<file path="src/rtl/spi_reg_bank.sv">
// SPI register bank: decodes spi_slave byte stream into NUM_REGS byte registers with burst auto-increment.
// Optional idle-byte timeout is built when SPI_REG_BANK_TIMEOUT_EN is defined.
module spi_reg_bank #(
  parameter int                    NUM_REGS       = 8,
  parameter logic [7:0]            FPGA_VER       = 8'hC2,
  parameter logic [NUM_REGS-1:0]   RW_MASK        = NUM_REGS'(2),
  parameter logic [NUM_REGS*8-1:0] RESET_VAL      = '0,
  parameter int                    TIMEOUT_CYCLES = 1000000
) (
  input  logic                    clk_core,
  input  logic                    reset_n,
  input  logic                    transaction_begin,
  input  logic                    rx_byte_available,
  input  logic [7:0]              rx_byte,
  output logic [7:0]              tx_byte,
  input  logic [NUM_REGS*8-1:0]   reg_in,
  output logic [NUM_REGS*8-1:0]   reg_out,
  output logic [NUM_REGS-1:0]     wr_strobe,
  output logic                    busy,
  output logic                    timeout_pulse
);

  if (NUM_REGS < 2 || NUM_REGS > 128 || TIMEOUT_CYCLES < 1) begin : g_param_check
    $error("spi_reg_bank: parameter out of range");
  end

  // Register 0 is the version register and can never be written.
  localparam logic [NUM_REGS-1:0] RW_EFF = RW_MASK & ~NUM_REGS'(1);

  function automatic logic [NUM_REGS*8-1:0] byte_mask(input logic [NUM_REGS-1:0] m);
    byte_mask = '0;
    for (int i = 0; i < NUM_REGS; i++) begin
      byte_mask[8*i +: 8] = {8{m[i]}};
    end
  endfunction

  localparam logic [NUM_REGS*8-1:0] RST_EFF = RESET_VAL & byte_mask(RW_EFF);

  function automatic logic [7:0] rd_byte(input logic [6:0]            a,
                                         input logic [NUM_REGS*8-1:0] rw_val,
                                         input logic [NUM_REGS*8-1:0] ro_val);
    rd_byte = 8'h00;
    for (int i = 1; i < NUM_REGS; i++) begin
      if (int'(a) == i) rd_byte = RW_EFF[i] ? rw_val[8*i +: 8] : ro_val[8*i +: 8];
    end
    if (a == 7'd0) rd_byte = FPGA_VER;
  endfunction

  function automatic logic [6:0] next_addr(input logic [6:0] a);
    if (int'(a) == NUM_REGS - 1) next_addr = 7'd0;
    else                         next_addr = a + 7'd1;
  endfunction

  typedef enum logic [1:0] {IDLE, CMD, READ, WRITE} state_t;

  state_t     state;
  logic [6:0] addr;
  logic       rxa_p0, rxa_p1, rxa_p2;
  logic       byte_vld_p2;

  // Stage p0/p1: two-flop synchroniser; stage p2: previous value for edge detection.
  always_ff @(posedge clk_core or negedge reset_n) begin
    if (!reset_n) begin
      rxa_p0 <= 1'b0;
      rxa_p1 <= 1'b0;
      rxa_p2 <= 1'b0;
    end else begin
      rxa_p0 <= rx_byte_available;
      rxa_p1 <= rxa_p0;
      rxa_p2 <= rxa_p1;
    end
  end

  // rx_byte has been stable for several cycles by the time this fires, so it is sampled directly.
  assign byte_vld_p2 = rxa_p1 & ~rxa_p2;
  assign busy        = (state != IDLE);

`ifdef SPI_REG_BANK_TIMEOUT_EN
  logic [31:0] tmo_cnt;
  logic        tmo_hit;

  assign tmo_hit = (tmo_cnt == 32'(TIMEOUT_CYCLES - 1));
`else
  assign timeout_pulse = 1'b0;
`endif

  always_ff @(posedge clk_core or negedge reset_n) begin
    if (!reset_n) begin
      state     <= IDLE;
      tx_byte   <= 8'h00;
      wr_strobe <= '0;
      reg_out   <= RST_EFF;
      addr      <= 7'd0;
`ifdef SPI_REG_BANK_TIMEOUT_EN
      tmo_cnt       <= '0;
      timeout_pulse <= 1'b0;
`endif
    end else begin
      wr_strobe <= '0;
`ifdef SPI_REG_BANK_TIMEOUT_EN
      timeout_pulse <= 1'b0;
      if (transaction_begin || byte_vld_p2 || state == IDLE || tmo_hit) tmo_cnt <= '0;
      else                                                             tmo_cnt <= tmo_cnt + 32'd1;
`endif
      if (transaction_begin) begin
        state   <= CMD;
        tx_byte <= 8'h00;
      end else if (byte_vld_p2) begin
        case (state)
          IDLE: ;
          CMD: begin
            if (rx_byte[7]) begin
              state <= WRITE;
              addr  <= rx_byte[6:0];
            end else begin
              // Preload the start register so the first data slot returns it.
              state   <= READ;
              tx_byte <= rd_byte(rx_byte[6:0], reg_out, reg_in);
              addr    <= next_addr(rx_byte[6:0]);
            end
          end
          READ: begin
            tx_byte <= rd_byte(addr, reg_out, reg_in);
            addr    <= next_addr(addr);
          end
          WRITE: begin
            for (int i = 0; i < NUM_REGS; i++) begin
              if (int'(addr) == i && RW_EFF[i]) begin
                reg_out[8*i +: 8] <= rx_byte;
                wr_strobe[i]      <= 1'b1;
              end
            end
            addr <= next_addr(addr);
          end
          default: state <= IDLE;
        endcase
`ifdef SPI_REG_BANK_TIMEOUT_EN
      end else if (tmo_hit && state != IDLE) begin
        state         <= IDLE;
        tx_byte       <= 8'h00;
        timeout_pulse <= 1'b1;
`endif
      end
    end
  end

endmodule

</file>
<file path="config.mk">
export PLATFORM = ihp-sg13g2
export DESIGN_NAME = spi_reg_bank
export DESIGN_NICKNAME = d
export VERILOG_FILES = /design/src/rtl/spi_reg_bank.sv
export SDC_FILE = /design/constraint.sdc
export NUM_CORES = 1
export LEC_CHECK = 0
export BUFFER_PORTS_ARGS = -buffer_cell sg13g2_buf_4
export CAP_MARGIN = 20
export CORE_MARGIN = 20
export CORE_UTILIZATION = 49
export DETAILED_ROUTE_END_ITERATION = 10
export MAX_ROUTING_LAYER = Metal4
export PLACE_DENSITY = 0.81
export RECOVER_POWER = 25
export SYNTH_ARGS = -nofsm -noshare
export SYNTH_HDL_FRONTEND = slang
export SYNTH_SLANG_ARGS = --single-unit
export TNS_END_PERCENT = 5
</file>
<file path="constraint.sdc">
create_clock -name clk_core -period 1.3 [get_ports clk_core]
set_input_delay 0.065 -clock clk_core [delete_from_list [all_inputs] [get_ports clk_core]]
set_output_delay 0.065 -clock clk_core [all_outputs]
set_load 0.01 [all_outputs]
</file>
=== Word level (Yosys, flattened, before mapping) ===
Cells that the tools add are included.

* Bits in registers: 29
* Input bits: 76
* Output and inout port bits: 82
* Word-level logic and storage cells: 75

* Add/sub/neg operators: 2
* Eq/ne operators: 18
* Mux-type cells: 32
* Bitwise logic cells: 3
* Reductions and logical operators: 12

{| class="wikitable"
|+ Operators by type and width
! kind !! count
|-
| $mux 8 || 19
|-
| $eq 7x4->1 const B || 8
|-
| $eq 7x3->1 const B || 4
|-
| $mux 7 || 3
|-
| $pmux 8 s2 || 1
|-
| $add 7x1->7 const B || 2
|-
| $eq 7x2->1 const B || 2
|-
| $logic_not 7->1 || 2
|-
| $pmux 7 s2 || 1
|-
| $reduce_bool 2->1 || 4
|-
| $mux 2 || 3
|-
| $reduce_and 3->1 || 2
|-
| $mux 1 || 5
|-
| $eq 2x2->1 const B || 2
|-
| $reduce_and 4->1 || 1
|-
| $ne 3x3->1 const B || 1
|-
| $reduce_bool 3->1 || 1
|-
| $eq 2x1->1 const B || 1
|-
| $not 1->1 || 2
|-
| $reduce_and 2->1 || 1
|-
| $reduce_or 2->1 || 1
|-
| $and 1x1->1 || 1
|}

=== Depth between registers and ports, before layout ===
Gate-level depths: netlist of run 1.

* Word-level depth: 13
* Mapped depth: 8
* Gate-level depth less buffers: 5

=== Worst setup path before layout of run 1 ===
Ideal clock, no wire load.

* Path kind: register to register
* Start point: register addr[0]
* End point: register reg_out[14]
* Library setup time: 0.119 ns
* Arrival time: 0.950 ns
* Required time: 1.181 ns
* Setup slack: 0.232 ns
* Cell stages (with the launch flop): 6
* Buffers on the path: 1
* Period minus slack after synthesis: 1.068 ns
* Cells stage by stage: dfrbpq_1 nor2b_2 nor2b_2 nand4_1 buf_4 mux2_1

* Longest elaborated chain between the ends: 2

{| class="wikitable"
|+ Ends and longest elaborated chain
! what !! RTL line !! source
|-
| from (decl) || 57 || <nowiki>logic [6:0] addr;</nowiki>
|-
| from (signal assigned) || 114 || <nowiki>addr <= rx_byte[6:0];</nowiki>
|-
| from (signal assigned) || 119 || <nowiki>addr <= next_addr(rx_byte[6:0]);</nowiki>
|-
| from (signal assigned) || 124 || <nowiki>addr <= next_addr(addr);</nowiki>
|-
| $eq 7x2->1 || 128 || <nowiki>if (int'(addr) == i && RW_EFF[i]) begin</nowiki>
|-
| $reduce_and 4->1 (no source line) || n/a ||
|-
| to (signal, indexed assignment) || 129 || <nowiki>reg_out[8*i +: 8] <= rx_byte;</nowiki>
|-
| to (decl) || 17 || <nowiki>output logic [NUM_REGS*8-1:0] reg_out,</nowiki>
|}

Every way passes these cells.
A chain may end at the register's enable or synchronous reset.

=== Worst setup path in the final report of run 1 ===
* Start point: register addr[4]
* End point: register tx_byte[1]

* Longest elaborated chain between the ends: 12
* Elaborated cells on any way between the ends: 19
* Those cells by class: eq/ne (7); mux (11); reduce/logical (1)

{| class="wikitable"
|+ Ends and longest elaborated chain
! what !! RTL line !! source
|-
| $eq 7x2->1 || 44 || <nowiki>if (int'(a) == i) rd_byte = RW_EFF[i] ? rw_val[8*i +: 8] : ro_val[8*i +: 8];</nowiki>
|-
| $mux 8 (7 in a row) || 44 ||
|-
| $mux 8 * || 46 || <nowiki>if (a == 7'd0) rd_byte = FPGA_VER;</nowiki>
|-
| $pmux 8 s2 * || 109 || <nowiki>case (state)</nowiki>
|-
| $mux 8 * || 108 || <nowiki>end else if (byte_vld_p2) begin</nowiki>
|-
| $mux 8 * || 105 || <nowiki>if (transaction_begin) begin</nowiki>
|-
| to (signal assigned) || 118 || <nowiki>tx_byte <= rd_byte(rx_byte[6:0], reg_out, reg_in);</nowiki>
|-
| to (signal assigned) || 123 || <nowiki>tx_byte <= rd_byte(addr, reg_out, reg_in);</nowiki>
|-
| to (decl) || 15 || <nowiki>output logic [7:0] tx_byte,</nowiki>
|}

Mark *: on every way between the ends. The rest lies on a longest branch, timed or not. The select of a mux whose other input is x is not followed.

==> run_results.csv, run 1 <==
group,metric,value,unit
timing,worstMarginPinSlew,0.336,ns
layout,finalNonFillerCells,478,
route,postRouteAntennaNets,0,
timing,drv_slew,0,
yosys,ys_types,34,
timing,drv_fanout,0,
clock_tree,cts_buffers,9,
status,outcome,"finished, final reports clean",
clock_tree,cts_htree_levels,3,
setup_path,crit_type,"reg -> reg",
setup_path,critPathLaunchType,"flip-flop",
die,rows,25,
place,portBuffers,77,
layout,drive_gt1_frac,0.205,
yosys,syn-instance-count,360,
route,wl_per_cell,29.8,um
die,die_area,19800,um^2
die,start_util,0.523,
min_path,hold_depth,2,
yosys,post-synth-top-area-cell,"dfrbpq_1",
layout,syn_to_final_growth,29.2,%
run,maxCapViolCount,0,
route,vias,2871,
yosys,synth_comb_area_leader,"simple AND/OR/NAND/NOR gates",
setup_path,cp-end-kind,"flip-flop",
clock_tree,clockBufferDepth,2,
route,via_per_inst,6.01,
yosys,synth_xor_area_frac,0.0146,
layout,fin_nets,553,
grt,grt_first_pass_wirelength,21700,um
place,dp.cells,462,
timing,finalSetupViolCount,0,
yosys,synthSimpleGateAreaFrac,0.207,
setup_path,arrival,1.34,ns
yosys,yosysSeqAreaShare,0.286,
yosys,synth_top_area_share,0.286,
power,ir_worst_vdd,4.82,mV
route,drt_pass1_iterations,4,
timing,rsz0062_at_grt,"no",
route,drtIter0Drc,190,
grt,antenna_found_initial,0,
setup_path,worstPathRequired,1.40,ns
yosys,ys.flop_type,"dfrbpq_1",
grt,grt_pass1_vias,3070,
setup_path,r2r_cells,6,
yosys,muxShareOfSynthArea,0.157,
min_path,hp-class,"in -> reg",
timing,fin_worst_skew,0.00905,ns
timing,tns,0,ns
die,ioPinCount,158,
grt,grt_start_max_net_pins,9,
place,routabilityCongestion,0.733,
power,power.density,437,nW/um^2
die,die_w,141,um
layout,diodes,0,
timing,post-route-min-period,1.24,ns
timing,fmax,806,MHz
place,hpwl,12100,um
power,p_leak,231,nW
route,routed_wl,14200,um
yosys,synth_compound_area_frac,0.188,
die,taps,0,
yosys,synth-seq-cells,29,
die,core_region_area,9480,um^2
clock_tree,cts_tree,"done",
yosys,syn_avg_cell_area,13.8,um^2
route,drc,0,
clock_tree,clkLatencyLatePin,0.23,ns
yosys,netlist_area,4960,um^2
timing,maxSlewHeadroom,0.866,
yosys,synth_warnings,1,
yosys,ys_top_cells_by_count,"76 x buf_1, 29 x dfrbpq_1, 26 x mux2_1",
grt,grt.total_usage,0.141,
setup_path,worstPathMaxFanout,7,
die,fp.dieH,141,um
timing,timing_hold_violations_final,0,
yosys,post-synth-top-count-cell,"buf_1",
clock_tree,path_clk_slew,0.04,ns
timing,final.period_utilization,0.955,
grt,grt_overflow_total,0,
yosys,yosys-top-cells-area,"dfrbpq_1 29%, buf_1 11%, mux2_1 9.5%",
clock_tree,root_buffer,"buf_4",
clock_tree,cts.sinks,29,
[repair_timing]
item,4_1_cts,5_1_grt
endpoints found under the setup margin,0,5
resized for setup,0,3
hold endpoints to repair,2,0
hold buffers,2,0
setup buffers,0,2
[cell usage in the layout, fill, tap and decap left out, types with 3 or more instances in the layout]
cell type	count
nor3_1	3
buf_4	85
mux2_1	26
a21o_1	8
nand2_1	14
nor2b_1	23
a21oi_1	19
and4_1	3
nor2_1	20
a22oi_1	22
mux4_1	8
nand4_1	4
xnor2_1	3
a221oi_1	14
nand2b_1	10
and2_1	9
dfrbpq_1	29
nand3_1	8
buf_2	5
buf_1	46
o21ai_1	23
inv_1	9
nand3b_1	3
tielo	64
[area by class of cell]
class                           count  area (um^2)
Tie cell                           64          464
Sequential cell                    29         1420
Clock inverter                      3         16.3
Fill cell                         498         3070
Multi-Input combinational cell    236         2820
Timing Repair Buffer              129         1520
Clock buffer                        9          131
Inverter                            8         47.2
[critical path: stages, from the launching register on]
cell and delay [ns]:
dfrbpq_1 0.23, nor4_2 0.22, buf_1 0.14, nand2b_1 0.08, nand3_1 0.19, a21o_1 0.18
o21ai_1 0.08
[where the power goes]
part           switching [mW]  internal (mW)
clock network           0.226          0.259
registers              0.0769           1.30
logic                   0.463          0.483
total                   0.767           2.04
[layer usage]
metal / vias up / global-route usage / routed length (um)
Metal2: 1314 / 0.254 / 7160
Metal3: 123 / 0.159 / 6360
Metal5: - / - / 0
Metal4: 0 / 0.00286 / 709
Metal1: 1434 / - / -
[stage by stage]
stage | hold WS [ns] | power (mW) | instance area [um^2] | setup WS, ns | utilization
floorplan | 0.0972 | 2.04 | 5420 | 0.232 | -
global placement | 0.158 | 2.26 | 6220 | 0.0793 | 0.656
detailed placement | 0.159 | 2.28 | 6220 | 0.0626 | 0.656
CTS | 0.0489 | 2.78 | 6400 | 0.0298 | 0.675
global route | 0.0389 | 2.94 | 6410 | 0.00247 | 0.676
finish | 0.0558 | 2.80 | 6410 | 0.0591 | 0.676
[kinds of logic (layout without fill, tap and decap cells)]
kind of cell / Yosys count / in the layout
mux: 34 / 34
xor+xnor: 5 / 5
other cells: 1 / 64
simple gates: 110 / 110
buf+inv: 94 / 149
flops: 29 / 29
compound gates: 87 / 87
[flip-flops by register name (all words and copies together) (netlist names)]
name and count:
rxa_p2 1, rxa_p0 1, state 2, rxa_p1 1, addr 7, tx_byte 8
reg_out 8, wr_strobe 1
[final timing paths]
check	slack (ns)	start	endpoint
max	0.06	addr[4]	tx_byte[1]
min reg2reg	0.19	rxa_p0	rxa_p1
min in group asynchronous	0.17	reset_n	addr[0]
min	0.06	rx_byte[6]	reg_out[14]
max reg2reg	0.06	addr[4]	tx_byte[1]
max in group asynchronous	0.83	reset_n	reg_out[10]
Note: power is estimated with default switching activity, not from simulation.
==> inputs of run 2 (changes only) <==
--- a/config.mk
+++ b/config.mk
@@ -7,7 +7,6 @@
 export LEC_CHECK = 0
 export BUFFER_PORTS_ARGS = -buffer_cell sg13g2_buf_4
 export CAP_MARGIN = 20
-export CORE_MARGIN = 20
 export CORE_UTILIZATION = 49
 export DETAILED_ROUTE_END_ITERATION = 10
 export MAX_ROUTING_LAYER = Metal4
==> constraint.sdc (replaced) <==
create_clock -name clk_core -period 1.35 [get_ports clk_core]
set_input_delay 0.0675 -clock clk_core [delete_from_list [all_inputs] [get_ports clk_core]]
set_output_delay 0.0675 -clock clk_core [all_outputs]
set_load 0.01 [all_outputs]
==> run 2 against run 1 <==
Power is 3.8% lower; clock skew is 0.00083 ns higher; worst setup slack better by 0.088 ns; die area is 7.0% lower; final cell count fell by 2.1%; combinational power fell by 4.5%; via count down 2.4%.
==> run_results.csv, run 2 (synthesis gave the netlist of run 1 again) <==
group,metric,value,unit
grt,grt.total_usage,0.137,
setup_path,worstPathRequired,1.44,ns
timing,worstMarginPinSlew,0.346,ns
clock_tree,clockBufferDepth,2,
power,p_leak,257,nW
route,via_per_inst,5.99,
layout,final_util,0.644,
timing,fmax,832,MHz
die,fp.dieH,136,um
route,drt_pass1_iterations,4,
layout,fin_nets,543,
clock_tree,cts-resized-gates,0,
layout,mostFrequentLayoutCells,"85 x buf_4, 64 x tielo, 33 x buf_1, 29 x dfrbpq_1, 26 x mux2_1",
die,taps,0,
die,core_region_area,9860,um^2
die,start_util,0.503,
setup_path,worst_path_max_delay_cell,"dfrbpq_1",
layout,stdcell_area,6350,um^2
timing,timing_hold_violations_final,0,
setup_path,worstPathMaxFanout,8,
layout,top_regs,"reg_out: 8 flops, tx_byte: 8 flops, addr: 7 flops",
grt,grt_overflow_total,0,
timing,post-route-min-period,1.20,ns
route,wl_metal4,570,um
power,ir_worst_vdd,6.04,mV
route,postRouteAntennaNets,0,
setup_path,critPathMostFrequentCell,"a22oi_1",
place,routabilityCongestion,0.688,
timing,rsz0062_at_grt,"no",
route,drc,0,
power,power.density,425,nW/um^2
grt,grt_first_pass_wirelength,20000,um
clock_tree,root_buffer,"buf_4",
min_path,hp-class,"in -> reg",
setup_path,path_delay_family,"compound AO/OA/AOI/OAI gates",
die,die_w,136,um
timing,final.period_utilization,0.891,
setup_path,cp-end-kind,"flip-flop",
die,rows,26,
grt,grt_pass1_vias,2927,
timing,drv_fanout,0,
grt,antenna_found_initial,0,
die,ioPinCount,158,
clock_tree,clkLatencyLatePin,0.23,ns
clock_tree,cts_htree_levels,3,
timing,maxSlewHeadroom,0.862,
route,vias,2802,
timing,drv_slew,0,
setup_path,path_buf_inv,1,
route,wl_metal3,5750,um
setup_path,arrival,1.30,ns
route,routed_wl,13300,um
grt,grt_start_max_net_pins,9,
setup_path,path_cells,"nand2b_1 -> o21ai_1 -> a21oi_1 -> buf_2 -> a22oi_1 -> a22oi_1",
layout,drive_gt1_frac,0.212,
timing,tns,0,ns
place,portBuffers,77,
setup_path,critPathLaunchType,"flip-flop",
layout,diodes,0,
clock_tree,path_clk_slew,0.05,ns
layout,final_common_cell,"buf_4",
layout,fill_cells,528,
layout,syn_to_final_growth,28.0,%
run,maxCapViolCount,0,
place,hpwl,11400,um
place,placed_area,6180,um^2
timing,finalSetupViolCount,0,
route,wl_metal2,6970,um
route,wl_per_cell,28.4,um
power,power,2.70,mW
setup_path,cpPeakStageDelay,0.25,ns
route,drtIter0Drc,317,
timing,fin_worst_skew,0.00988,ns
status,outcome,"finished, final reports clean",
clock_tree,cts_buffers,9,
die,die_area,18400,um^2
layout,multi_input_area,2810,um^2
setup_path,crit_type,"reg -> reg",
clock_tree,cts_tree,"done",
layout,seq_area,1420,um^2
clock_tree,cts.sinks,29,
[run 2: cell types whose count changed in the layout (fill, tap and decap cells not counted), sizes merged]
cell / before / now
buf: 136 / 126
[run 2: power breakdown]
part	internal (mW)	switching, mW	total, mW
registers	1.25	0.0667	1.31
logic	0.469	0.434	0.903
clock network	0.250	0.231	0.481
[run 2: per-stage QoR]
| stage | hold WS, ns | instances | setup slack [ns] |
|---|---|---|---|
| 6_report | 0.0449 | 468 | 0.147 |
| 2_1_floorplan | 0.0997 | 423 | 0.282 |
| 4_1_cts | 0.0000567 | 467 | 0.166 |
| 5_1_grt | 0.0287 | 468 | 0.0233 |
| 3_3_place_gp | 0.159 | 454 | 0.192 |
| 3_5_place_dp | 0.161 | 454 | 0.162 |
[run 2: area by class of cell]
class,instances,share of cell area
tie cells,64,0.0731
multi-input cells,236,0.442
repair buffers,119,0.230
clock buffers,9,0.0206
clock inverters,3,0.00257
inverters,8,0.00743
flip-flops and latches,29,0.224
[run 2: metal layers]
layer | vias to the layer above | part of all wire | track usage
Metal1 | 1412 | - | -
Metal2 | 1283 | 0.52 | 0.249
Metal3 | 107 | 0.43 | 0.153
Metal4 | 0 | 0.043 | 0.00179
Metal5 | - | 0 | -
[run 2: path summary, 6_finish.rpt]
path	startpoint	endpoint	slack (ns)	cells past startpoint
hold / removal	rx_byte[6]	reg_out[14]	0.04	2
hold reg to reg	rxa_p0	rxa_p1	0.19	0
setup reg to reg	state[0]	tx_byte[7]	0.15	6
max in group asynchronous	reset_n	reg_out[8]	0.72	3
min in group asynchronous	reset_n	wr_strobe[1]	0.12	1
setup / recovery	state[0]	tx_byte[7]	0.15	6
[run 2: timing repair]
item                      in CTS  in global routing
hold endpoints to repair       1                  1
hold buffers                   1                  1
setup buffers                  0                  0
[run 2: worst register-to-register path, stage delays in order, from the launching register on]
cell and delay (ns):
dfrbpq_1 0.25, nand2b_1 0.13, o21ai_1 0.17, a21oi_1 0.17
buf_2 0.17, a22oi_1 0.10, a22oi_1 0.08
==> inputs of run 3 (changes only) <==
--- a/config.mk
+++ b/config.mk
@@ -12,6 +12,7 @@
 export MAX_ROUTING_LAYER = Metal4
 export PLACE_DENSITY = 0.81
 export RECOVER_POWER = 25
+export REMOVE_ABC_BUFFERS = 1
 export SYNTH_ARGS = -nofsm -noshare
 export SYNTH_HDL_FRONTEND = slang
 export SYNTH_SLANG_ARGS = --single-unit
==> constraint.sdc (replaced) <==
create_clock -name clk_core -period 1.2 [get_ports clk_core]
set_input_delay 0.06 -clock clk_core [delete_from_list [all_inputs] [get_ports clk_core]]
set_output_delay 0.06 -clock clk_core [all_outputs]
set_load 0.01 [all_outputs]
==> run 3 against run 2 <==
Sequential cell count stayed put; register-to-register slack worse by 0.08 ns; power is 13% higher; via count is 4.6% higher; utilization is 0.98 points higher; cell area is 1.5% higher; combinational power is 16% higher; first-iteration DRC count is 43% lower; clock skew hardly changed; highest routed layer unchanged.
==> run_results.csv, run 3 (synthesis gave the netlist of run 1 again) <==
group,metric,value,unit
setup_path,cpPeakStageDelay,0.25,ns
route,wl_per_cell,28.9,um
grt,grt_start_max_net_pins,9,
grt,grt_overflow_total,0,
setup_path,path_buf_inv,0,
timing,fin_worst_skew,0.00941,ns
setup_path,worstPathMaxFanout,5,
power,p_clk_frac,0.175,
die,die_w,136,um
timing,holdWs,0.0548,ns
layout,drive_gt1_frac,0.214,
grt,grt_first_pass_wirelength,20600,um
layout,multi_input_area,2810,um^2
clock_tree,cts.sinks,29,
route,drc,0,
grt,antenna_found_initial,0,
clock_tree,clockBufferDepth,2,
clock_tree,root_buffer,"buf_4",
clock_tree,clkLatencyLatePin,0.23,ns
timing,worstMarginPinSlew,0.270,ns
layout,finalNonFillerCells,477,
power,power.density,474,nW/um^2
timing,drv_fanout,0,
clock_tree,cts_tree,"done",
place,dp_slack,0.0472,ns
layout,mostFrequentLayoutCells,"87 x buf_4, 64 x tielo, 41 x buf_1, 27 x dfrbpq_1, 26 x mux2_1",
power,p_seq_frac,0.481,
timing,post-route-min-period,1.13,ns
place,hpwl,11400,um
clock_tree,cts_buffers,9,
setup_path,path_delay_family,"simple AND/OR/NAND/NOR gates",
clock_tree,cts_htree_levels,3,
route,via_per_inst,6.14,
layout,diodes,0,
power,p_leak,253,nW
timing,timing_hold_violations_final,0,
power,p_comb_frac,0.344,
place,portBuffers,77,
power,swShare,0.274,
setup_path,path_cells,"nor4_2 -> nand2b_1 -> nand3_1 -> a21o_1 -> o21ai_1",
setup_path,cp-end-kind,"flip-flop",
setup_path,worstPathRequired,1.30,ns
timing,finalSetupViolCount,0,
setup_path,worst_path_max_delay_cell,"nor4_2",
power,p_switching,0.835,mW
route,drtIter0Drc,181,
layout,syn_to_final_growth,29.9,%
power,intPower,2.22,mW
timing,drv_slew,0,
die,core_region_area,9860,um^2
layout,top_regs,"reg_out: 8 flops, tx_byte: 8 flops, addr: 7 flops",
die,ioPinCount,158,
timing,rsz0062_at_grt,"no",
die,rows,26,
layout,fill_cells,525,
layout,final_common_cell,"buf_4",
power,ir_worst_vdd,4.93,mV
layout,fin_nets,552,
setup_path,critPathLaunchType,"flip-flop",
run,maxCapViolCount,0,
layout,seq_area,1420,um^2
layout,stdcell_area,6450,um^2
place,placed_area,6270,um^2
timing,maxSlewHeadroom,0.892,
grt,grt_pass1_vias,2934,
place,routabilityCongestion,0.727,
clock_tree,cts_setup_buffers,0,
route,postRouteAntennaNets,0,
layout,final_util,0.654,
clock_tree,path_clk_slew,0.04,ns
status,outcome,"finished, final reports clean",
die,fp.dieH,136,um
setup_path,arrival,1.22,ns
route,routed_wl,13800,um
min_path,hp-class,"in -> reg",
grt,grt.total_usage,0.143,
timing,final.period_utilization,0.941,
die,die_area,18400,um^2
route,vias,2930,
setup_path,crit_type,"reg -> reg",
die,taps,0,
die,start_util,0.503,
route,drt_pass1_iterations,5,
timing,timing.final.ws_setup,0.0704,ns
place,dp.cells,463,
timing,fmax,885,MHz
run 3: worst reg2reg max path: cells and delay by family (launching register included):
family	cells	stage delay, ns
AND/OR/NAND/NOR	3	0.55
AO/OA/AOI/OAI	2	0.24
flip-flops	1	0.21
run 3: layer usage:
layer	routed length (um)	vias up	global-route usage
Metal1	-	1431	-
Metal4	644	0	0.00307
Metal3	6040	128	0.157
Metal2	7110	1371	0.264
Metal5	0	-	-
run 3: layout make-up:
cell class	instances	share of cell area
multi-input combinational	236	0.436
timing repair buffer	128	0.241
sequential	29	0.221
tie	64	0.0720
clock buffer	9	0.0203
inverter	8	0.00732
clock inverter	3	0.00253
run 3: what timing repair did:
item	CTS	global route
endpoints found under the hold margin	2	0
hold buffers	2	0
setup endpoints to repair	0	8
resized for setup	0	5
run 3: worst paths after layout:
path                                  from          end  slack (ns)  depth (start not counted)
worst max register to register     addr[6]   tx_byte[1]        0.07                          5
min in group asynchronous          reset_n      addr[0]        0.15                          1
worst min register to register      rxa_p0       rxa_p1        0.19                          0
worst max-delay path               addr[6]   tx_byte[1]        0.07                          5
worst min-delay path            rx_byte[6]  reg_out[14]        0.05                          2
max in group asynchronous          reset_n   tx_byte[6]        0.73                          2
run 3: metrics by stage:
stage / TNS, ns / total power, mW
6_report: 0 / 3.05
3_5_place_dp: 0 / 2.49
3_3_place_gp: 0 / 2.46
5_1_grt: 0 / 3.20
4_1_cts: 0 / 3.03
2_1_floorplan: -2.95 / 2.09
run 3: power by group through the flow:
stage	logic, mW	registers (mW)	clock network (mW)
after floorplan	0.536	1.55	0
after global placement	0.982	1.47	0
after detailed placement	1.01	1.48	0
after CTS	1.02	1.46	0.539
after global routing	1.14	1.48	0.593
final	1.05	1.47	0.535
